## src/rtl/seven_sd_pkg.sv

```systemverilog
// seven_sd_pkg: shared constants, FSM states and anode decode helpers for the seven-segment capture path
package seven_sd_pkg;
    localparam int DIGITS = 4;
    localparam int SEG_W = 8;
    localparam int VALUE_W = 32;
    localparam int IDX_W = $clog2(DIGITS);
    localparam logic [SEG_W-1:0] SEG_BLANK = 8'hFF;
    typedef enum logic [1:0] {ST_IDLE, ST_SETTLE, ST_HELD} state_e;
    function automatic logic onehot_low(input logic [DIGITS-1:0] a);
        return $onehot(~a);
    endfunction
    function automatic logic multi_low(input logic [DIGITS-1:0] a);
        return $countones(~a) > 1;
    endfunction
    function automatic logic [IDX_W-1:0] digit_idx(input logic [DIGITS-1:0] a);
        logic [IDX_W-1:0] idx;
        idx = '0;
        for (int i = 0; i < DIGITS; i++)
            if (!a[i]) idx = IDX_W'(i);
        return idx;
    endfunction
endpackage

```

## src/rtl/seven_sd_digit_qualifier.sv

```systemverilog
// seven_sd_digit_qualifier: synchronises the bus and strobes a capture once a one-hot digit sample has been stable long enough
module seven_sd_digit_qualifier
    import seven_sd_pkg::*;
#(
    parameter int SYNC_STAGES = 2,
    parameter int SETTLE_CYCLES = 16,
    parameter int CNT_W = 8
) (
    input  logic              clk,
    input  logic              rst,
    input  logic [SEG_W-1:0]  seg_in,
    input  logic [DIGITS-1:0] anode_in,
    output logic              capture,
    output logic [IDX_W-1:0]  digit,
    output logic [SEG_W-1:0]  seg,
    output logic              multi
);
    localparam int SMP_W = DIGITS + SEG_W;
    localparam logic [CNT_W-1:0] CAP_CNT = CNT_W'(SETTLE_CYCLES - 2);
    localparam logic [CNT_W-1:0] SAT_CNT = CNT_W'(SETTLE_CYCLES);
    logic [SYNC_STAGES-1:0][SMP_W-1:0] sync_q, sync_d;
    logic [SMP_W-1:0] prev_q, prev_d, sample;
    logic [CNT_W-1:0] cnt_q, cnt_d;
    state_e state_q, state_d;
    logic hot, same;
    always_comb begin
        sync_d[0] = {anode_in, seg_in};
        for (int s = 1; s < SYNC_STAGES; s++) sync_d[s] = sync_q[s-1];
        sample = sync_q[SYNC_STAGES-1];
        prev_d = sample;
        hot = onehot_low(sample[SMP_W-1:SEG_W]);
        same = sample == prev_q;
        // cnt_q counts matching cycles after the first, so capture lands on the SETTLE_CYCLES-th cycle of a sample
        capture = hot && same && state_q == ST_SETTLE && cnt_q == CAP_CNT;
        cnt_d = (!hot || !same) ? '0 : (cnt_q == SAT_CNT ? cnt_q : cnt_q + 1'b1);
        state_d = !hot ? ST_IDLE : !same ? ST_SETTLE : capture ? ST_HELD :
                  state_q == ST_IDLE ? ST_SETTLE : state_q;
        digit = digit_idx(sample[SMP_W-1:SEG_W]);
        seg = sample[SEG_W-1:0];
        multi = multi_low(sample[SMP_W-1:SEG_W]);
    end
    always_ff @(posedge clk) begin
        if (rst) begin
            sync_q <= '1;
            prev_q <= '1;
            cnt_q <= '0;
            state_q <= ST_IDLE;
        end else begin
            sync_q <= sync_d;
            prev_q <= prev_d;
            cnt_q <= cnt_d;
            state_q <= state_d;
        end
    end
endmodule

```

## src/rtl/seven_sd_capture.sv

```systemverilog
// seven_sd_capture: rebuilds the 32-bit segment word shown on a multiplexed active-low seven-segment bus
module seven_sd_capture
    import seven_sd_pkg::*;
#(
    parameter int SYNC_STAGES = 2,
    parameter int SETTLE_CYCLES = 16,
    parameter int CNT_W = 8
) (
    input  logic               clk,
    input  logic               rst,
    input  logic [SEG_W-1:0]   segIn,
    input  logic [DIGITS-1:0]  anodeIn,
    output logic [VALUE_W-1:0] value,
    output logic               frameValid,
    output logic               valueChanged,
    output logic [DIGITS-1:0]  digitSeen,
    output logic               anodeError
);
    logic capture, multi, full;
    logic [IDX_W-1:0] digit;
    logic [SEG_W-1:0] seg;
    logic [DIGITS-1:0][SEG_W-1:0] shadow_q, shadow_d;
    logic [DIGITS-1:0] seen_q, seen_d;
    logic [VALUE_W-1:0] value_q, value_d;
    logic fv_q, fv_d, vc_q, vc_d, err_q, err_d, first_q, first_d;
    seven_sd_digit_qualifier #(
        .SYNC_STAGES(SYNC_STAGES),
        .SETTLE_CYCLES(SETTLE_CYCLES),
        .CNT_W(CNT_W)
    ) u_qual (
        .clk(clk),
        .rst(rst),
        .seg_in(segIn),
        .anode_in(anodeIn),
        .capture(capture),
        .digit(digit),
        .seg(seg),
        .multi(multi)
    );
    always_comb begin
        full = seen_q == '1;
        shadow_d = shadow_q;
        if (capture) shadow_d[digit] = seg;
        seen_d = (full ? '0 : seen_q) | (capture ? DIGITS'(1) << digit : '0);
        value_d = full ? shadow_q : value_q;
        fv_d = full;
        vc_d = full && (shadow_q != value_q || first_q);
        first_d = first_q && !full;
        err_d = err_q | multi;
    end
    always_ff @(posedge clk) begin
        if (rst) begin
            shadow_q <= {DIGITS{SEG_BLANK}};
            seen_q <= '0;
            value_q <= '1;
            fv_q <= 1'b0;
            vc_q <= 1'b0;
            err_q <= 1'b0;
            first_q <= 1'b1;
        end else begin
            shadow_q <= shadow_d;
            seen_q <= seen_d;
            value_q <= value_d;
            fv_q <= fv_d;
            vc_q <= vc_d;
            err_q <= err_d;
            first_q <= first_d;
        end
    end
    assign value = value_q;
    assign frameValid = fv_q;
    assign valueChanged = vc_q;
    assign digitSeen = seen_q;
    assign anodeError = err_q;
endmodule

```

## config.mk

```make
export PLATFORM = asap7
export DESIGN_NAME = seven_sd_capture
export DESIGN_NICKNAME = d
export VERILOG_FILES = /design/src/rtl/seven_sd_pkg.sv /design/src/rtl/seven_sd_digit_qualifier.sv /design/src/rtl/seven_sd_capture.sv
export SDC_FILE = /design/constraint.sdc
export NUM_CORES = 1
export LEC_CHECK = 0
export BUFFER_PORTS_ARGS = -buffer_cell BUFx2_ASAP7_75t_R
export CAP_MARGIN = 5
export CORE_MARGIN = 3
export CORE_UTILIZATION = 60
export CORNER = WC
export DETAILED_ROUTE_END_ITERATION = 8
export GPL_ROUTABILITY_DRIVEN = 0
export GPL_TIMING_DRIVEN = 0
export PLACE_DENSITY = 0.82
export SETUP_SLACK_MARGIN = 5.0
export SKIP_LAST_GASP = 1
export SLEW_MARGIN = 20
export SYNTH_ARGS = -nofsm -noshare
export SYNTH_HDL_FRONTEND = slang
export SYNTH_SLANG_ARGS = --single-unit
```

## constraint.sdc

```tcl
# times in ps, capacitances in fF
create_clock -name clk -period 1210 [get_ports clk]
set_clock_uncertainty 15 [all_clocks]
set_input_delay 121 -clock clk [delete_from_list [all_inputs] [get_ports clk]]
set_output_delay 121 -clock clk [all_outputs]
set_load 2 [all_outputs]
```

==> impl_metrics.toml, run 1 <==
[power_and_ir_drop]
power_density_nw_per_um2 = 2397
vdd_ir_drop_max_mv = 2.654
power_leakage_nw = 1217
design_power_total_mw = 0.2113

[yosys]
synth_comb_area_leader = "simple AND/OR/NAND/NOR gates"
ys_types = 30
synth_ff_type = "DFFHQNx1"
synth_area_um2 = 76.37
ys_seq_area_share_pct = 45.06
yosys.area.top_type = "DFFHQNx1"
synth_fa_ha_area_share_pct = 0.1718
synth_compound_area_share_pct = 13.69
ys_warn_count = 1
avgSynthCellArea_um2 = 0.1379
synthXorXnorAreaFrac_pct = 7.350
synth_top_area_share_pct = 45.06
yosys.area_share.simple_pct = 27.13
ys_seq_elements = 118
synth_cells = 554
synthArstFlopShare_pct = 0
synth_area_leaders = "DFFHQNx1 (45%), NAND2x1 (8.4%), AND2x2 (6.4%)"
syn_nets = 568

[floorplanning]
num_rows = 40
coreArea_um2 = 121.3
ios = 53
dieArea_um2 = 298.6
die_h_um = 17.28
start_util_pct = 62.96
die_w_um = 17.28

[place]
dp_slack_ps = 741.6
hpwl_um = 1158
port_buffers = 52
dp.cells = 686
post_dp_cell_area_um2 = 82.49

[worst_setup_path]
max_stage_delay_ps = 119
crit_chain = "INVx1 -> OA211x2 -> OA211x2 -> BUFx6f -> NAND3x2 -> OA21x2"
arrival_ps = 557
critPathCaptureType = "register"
reg2reg_slack_ps = 739
crit_type = "reg -> reg"
worstPathMaxFanout = 10
r2r-start = "u_qual.prev_d[11]"
required_ps = 1296
critPathSlowestCell = "DFFHQNx1"
crit_top_cell = "OA211x2"
start_kind = "register"
ff2ff_path_depth = 6
rr_endpoint = "shadow_q[7]"

[run_status]
status = "finished, final reports clean"

[routing]
drt_wl_total_um = 1507
drt_iter0_drc = 105
drc = 0
wire_per_inst_um = 2.099
first_pass_iters = 4
postRouteAntennaNets = 0
routed_via_density = 6.887
via_count = 4945

[clocking]
numCtsBuffers = 17
cts_sinks = 118
cts_root_buf = "BUFx4"
hold_buffers = 0
clockBufferDepth = 2
cts_htree_levels = 4
cts.reportedPaths.clkPinSlew_ps = 20
insertion_delay_ps = 124
ctsResizeCount = 0
cts_tree = "done"
cts_setup_buffers = 0

[global_routing]
m2_usage_pct = 12.62
grt_pass1_vias = 4726
m3_usage_pct = 12.86
track_usage_pct = 6.219
grtUsagem4_pct = 3.097
grt_max_degree = 17
busiest_layer = "M3"
grt_pass1_wl_um = 2392
overflow = 0

[layout]
layout.nets = 639
utilization_pct = 72.67
final_cell_mix = "DFFHQNx1 (118), BUFx2 (81), NAND2x1 (73), AND2x2 (56), INVx1 (55)"
layout_commonest_cell = "DFFHQNx1"
final_cells = 718
area_delta_synth_final_pct = 15.43
fin_area_um2 = 88.15
antennaDiodeCount = 0
drive_gt1_share_pct = 39.18

[sta]
fin_tns_setup_ps = 0
setup_ws_ps = 738.7
rsz0062_at_grt = "false"
slew_headroom_pct = 62.82
tightest_slew_ps = 119.0
holdWs_ps = 17.68
finalHoldViolations = 0
fin_crit_sh_pct = 38.95
slew_viol_final = 0
max_clock_freq_mhz = 2122
setup-violations-final = 0
fin_crit_ps = 471.3

[hold_path]
min_path_cells = 2
min_to = "u_qual.sync_d[18]"
hold_class = "in -> reg"
holdCritStartpoint = "segIn[6]"

[job]
max_cap_violations = 0
cell usage after synthesis, types with 5 or more instances:
| library cell | instances |
|---|---|
| XNOR2x2 | 15 |
| AND3x1 | 9 |
| XOR2x2 | 20 |
| OAI21x1 | 5 |
| BUFx2 | 27 |
| OR4x1 | 7 |
| AO21x1 | 40 |
| OR2x2 | 20 |
| DFFHQNx1 | 118 |
| AOI21x1 | 28 |
| OR3x1 | 5 |
| INVx1 | 55 |
| AND4x1 | 5 |
| OA21x2 | 13 |
| AND5x1 | 28 |
| AND2x2 | 56 |
| AO22x1 | 6 |
| NAND2x1 | 73 |
state kept, by name, summed over array words and instances, names as in the netlist:
| signal | flops |
|---|---|
| shadow_q | 32 |
| value | 32 |
| u_qual.prev_d | 12 |
| u_qual.prev_q | 12 |
| u_qual.sync_d | 12 |
| u_qual.cnt_q | 8 |
| digitSeen | 4 |
| u_qual.state_q | 2 |
| anodeError | 1 |
| first_q | 1 |
| frameValid | 1 |
| valueChanged | 1 |
layer usage:
layer	share of wire [%]	routed length [um]
M3	50	748
M5	2.3	34
M6	0	0
M7	0	0
M4	12	179
M2	36	545
where the power goes:
group          switching (mW)  internal (mW)  total, mW
clock                  0.0360         0.0722      0.108
combinational         0.00508        0.00377    0.00957
sequential           0.000958         0.0921     0.0934
kinds of logic after synthesis:
| family | Yosys count |
|---|---|
| AOI/OAI and AO/OA | 99 |
| xor gates and xnor gates | 35 |
| and+or+nand+nor | 214 |
| adders and majority gates | 1 |
| buffers and inverters | 87 |
| DFF | 118 |
layout make-up:
type	count	area, um2
buffer	32	2.639
clock buffer	29	5.438
clock inverter	3	0.2187
fill	571	33.15
inverter	55	2.406
multi-input combinational	349	36.92
sequential	118	34.41
tap	80	2.333
timing repair buffer	52	3.791
worst max-delay path by stage:
stage	from	end	slack, ps	cells after the start
after detailed placement	u_qual.prev_d[11]	shadow_q[7]	742	6
final	u_qual.prev_d[11]	shadow_q[7]	739	6
after floorplan	u_qual.prev_d[11]	shadow_q[7]	776	6
after global routing	u_qual.prev_d[11]	shadow_q[5]	724	6
after CTS	u_qual.prev_d[11]	shadow_q[7]	742	6
after global placement	u_qual.prev_d[11]	shadow_q[7]	741	6
worst max-delay path: cells and delay by family, from the launching register on:
kind	cells	cell delay, ps
AO/OA/AOI/OAI	3	176
flip-flops	1	119
buffers and inverters	2	85
AND/OR/NAND/NOR	1	51
Power figures use the tool's default switching activity.
==> inputs of run 2 (changes only) <==
--- a/config.mk
+++ b/config.mk
@@ -5,6 +5,7 @@
 export SDC_FILE = /design/constraint.sdc
 export NUM_CORES = 1
 export LEC_CHECK = 0
+export ABC_AREA = 1
 export BUFFER_PORTS_ARGS = -buffer_cell BUFx2_ASAP7_75t_R
 export CAP_MARGIN = 5
 export CORE_MARGIN = 3
==> constraint.sdc (replaced) <==
# times in ps, capacitances in fF
create_clock -name clk -period 490 [get_ports clk]
set_clock_uncertainty 15 [all_clocks]
set_input_delay 49 -clock clk [delete_from_list [all_inputs] [get_ports clk]]
set_output_delay 49 -clock clk [all_outputs]
set_load 2 [all_outputs]
==> run 2 against run 1 <==
Worst hold slack gained 8.0 ps. Critical path depth grew 3. Sequential share of layout area down 3.1 points. Synthesized cell count grew 3.6%. Combinational power increased to 3.2 times the previous value. Flip-flop and latch count is the same. First-iteration DRC count is 25% lower. Global-route usage rose by 0.25 points. Fmax grew 2.5%. Clock power increased by 130%. Critical path type unchanged. Critical endpoint is now shadow_q[22].
==> impl_metrics.toml, run 2 <==
[routing]
wl_m3_um = 826
routed_via_density = 6.536
wl_m2_um = 558
drt_wl_total_um = 1599
first_pass_iters = 3
via_count = 5144
wire_per_inst_um = 2.032
drt_iter0_drc = 79
drc = 0
postRouteAntennaNets = 0
wl_m4_um = 169

[layout]
multi_input_area_um2 = 39.54
final.fill_count = 554
seq_area_um2 = 34.41
final_cell_mix = "DFFHQNx1 (118), BUFx2 (117), INVx1 (93), AO21x1 (69), NAND2x1 (39)"
antennaDiodeCount = 0
layout.nets = 706
layout_commonest_cell = "DFFHQNx1"
area_delta_synth_final_pct = 19.41
drive_gt1_share_pct = 36.88

[yosys]
synthXorXnorAreaFrac_pct = 6.011
synthArstFlopShare_pct = 0
synth_top_area_share_pct = 42.85
synth_compound_area_share_pct = 16.67
avgSynthCellArea_um2 = 0.1399
synth_comb_area_leader = "simple AND/OR/NAND/NOR gates"
ys_warn_count = 1
yosysMostFrequentCell = "DFFHQNx1"
yosys.area_share.simple_pct = 25.75
synth_area_leaders = "DFFHQNx1 (43%), NAND3x1 (7.6%), AO21x1 (7.5%)"
ys_seq_area_share_pct = 42.85
ys_top_cells_by_count = "DFFHQNx1 (118), INVx1 (94), AO21x1 (69)"
yosys.area.top_type = "DFFHQNx1"
synth_area_um2 = 80.29
synth_ff_type = "DFFHQNx1"
synth_cells = 574
synth_fa_ha_area_share_pct = 0.1634
ys_seq_elements = 118
ys_types = 33
syn_nets = 588

[sta]
finalHoldViolations = 0
setup-violations-final = 0
fin_crit_ps = 460.0
fin_crit_sh_pct = 93.87
max_clock_freq_mhz = 2174
slew_headroom_pct = 64.39
tightest_slew_ps = 114.0
fin_tns_setup_ps = 0
slew_viol_final = 0
setup_ws_ps = 30.03
rsz0062_at_grt = "false"

[global_routing]
grt_pass1_wl_um = 2496
track_usage_pct = 6.466
grt_pass1_vias = 5034
grt_max_degree = 17
overflow = 0

[run_status]
status = "finished, final reports clean"

[power_and_ir_drop]
vdd_ir_drop_max_mv = 2.537
power_density_nw_per_um2 = 5348
power_leakage_nw = 1284

[worst_setup_path]
start_kind = "register"
reg2reg_slack_ps = 30
required_ps = 588
rr_endpoint = "shadow_q[22]"
arrival_ps = 558
crit_type = "reg -> reg"
ff2ff_path_depth = 9
r2r-start = "u_qual.prev_d[2]"
worstPathMaxFanout = 10
critPathCaptureType = "register"

[hold_path]
min_to = "u_qual.sync_d[14]"
min_path_cells = 5
hold_class = "in -> reg"
holdCritStartpoint = "segIn[2]"

[place]
port_buffers = 52
dp_slack_ps = 11.08
hpwl_um = 1186

[clocking]
insertion_delay_ps = 123
numCtsBuffers = 17
cts_root_buf = "BUFx4"
cts.reportedPaths.clkPinSlew_ps = 21
cts_sinks = 118
cts_tree = "done"
cts_htree_levels = 4
clockBufferDepth = 2

[floorplanning]
coreArea_um2 = 127.3
start_util_pct = 63.06
dieArea_um2 = 308.6
die_h_um = 17.57
ios = 53
num_rows = 41
die_w_um = 17.57

[job]
max_cap_violations = 0
[run 2: cells by family after synthesis]
logic type	count (synthesis)
compound gates	128
xor+xnor	30
fa+ha+maj	1
simple gates	175
buf+inv	122
flops	118
[run 2: layer usage]
layer	global-route usage [%]	part of all wire, %	vias to the layer above
M1	-	-	2053
M2	12.66	35	2769
M3	13.83	52	271
M4	2.970	11	51
M5	1.878	2.8	0
M6	0	0	0
M7	0	0	-
[run 2: power breakdown]
group          switching (mW)  internal, mW
logic                  0.0174        0.0121
clock network          0.0891         0.164
registers             0.00176         0.227
[run 2: worst max path at each step]
| stage | start | end | depth (start not counted) |
|---|---|---|---|
| after global routing | u_qual.prev_d[2] | shadow_q[11] | 9 |
| after global placement | u_qual.prev_d[10] | shadow_q[22] | 9 |
| after floorplan | u_qual.prev_d[10] | shadow_q[8] | 9 |
| after CTS | u_qual.prev_d[10] | shadow_q[11] | 9 |
| final | u_qual.prev_d[2] | shadow_q[22] | 9 |
| after detailed placement | u_qual.prev_d[10] | shadow_q[22] | 9 |
[run 2: timing repair]
item,in CTS,in global routing
gates resized for setup,0,5
setup endpoints to repair,0,29
setup buffers,0,8
endpoints found under the hold margin,17,1
hold buffers,38,1
[run 2: layout make-up]
| type | count | share of cell area [%] |
|---|---|---|
| Sequential cell | 118 | 35.89 |
| Clock inverter | 4 | 0.3345 |
| Inverter | 97 | 4.501 |
| Tap cell | 82 | 2.494 |
| Buffer | 25 | 2.676 |
| Clock buffer | 28 | 5.231 |
| Multi-Input combinational cell | 334 | 41.24 |
| Timing Repair Buffer | 99 | 7.634 |
[run 2: critical path, cell delays in order, from the launching register on]
cell and delay, ps:
DFFHQNx1 97, XOR2x2 60, NOR2x1 18, NAND2x1 42, NOR2x1 40, NAND2x2 30
NOR2x2 46, BUFx12f 48, NAND3x1 32, NAND2x2 18
[run 2: per-stage QoR]
| stage | cells | utilization [%] | hold WS [ps] | area (um2) | total power, mW |
|---|---|---|---|---|---|
| global route | 787 | 75.30 | 18.24 | 95.88 | 0.5244 |
| detailed placement | 708 | 67.91 | 53.22 | 86.47 | 0.2612 |
| floorplan | 574 | - | 50.36 | 80.29 | 0.2568 |
| finish | 787 | 75.30 | 25.68 | 95.88 | 0.5127 |
| CTS | 778 | 74.28 | 3.009 | 94.58 | 0.5127 |
| global placement | 708 | 67.91 | 52.44 | 86.47 | 0.2607 |
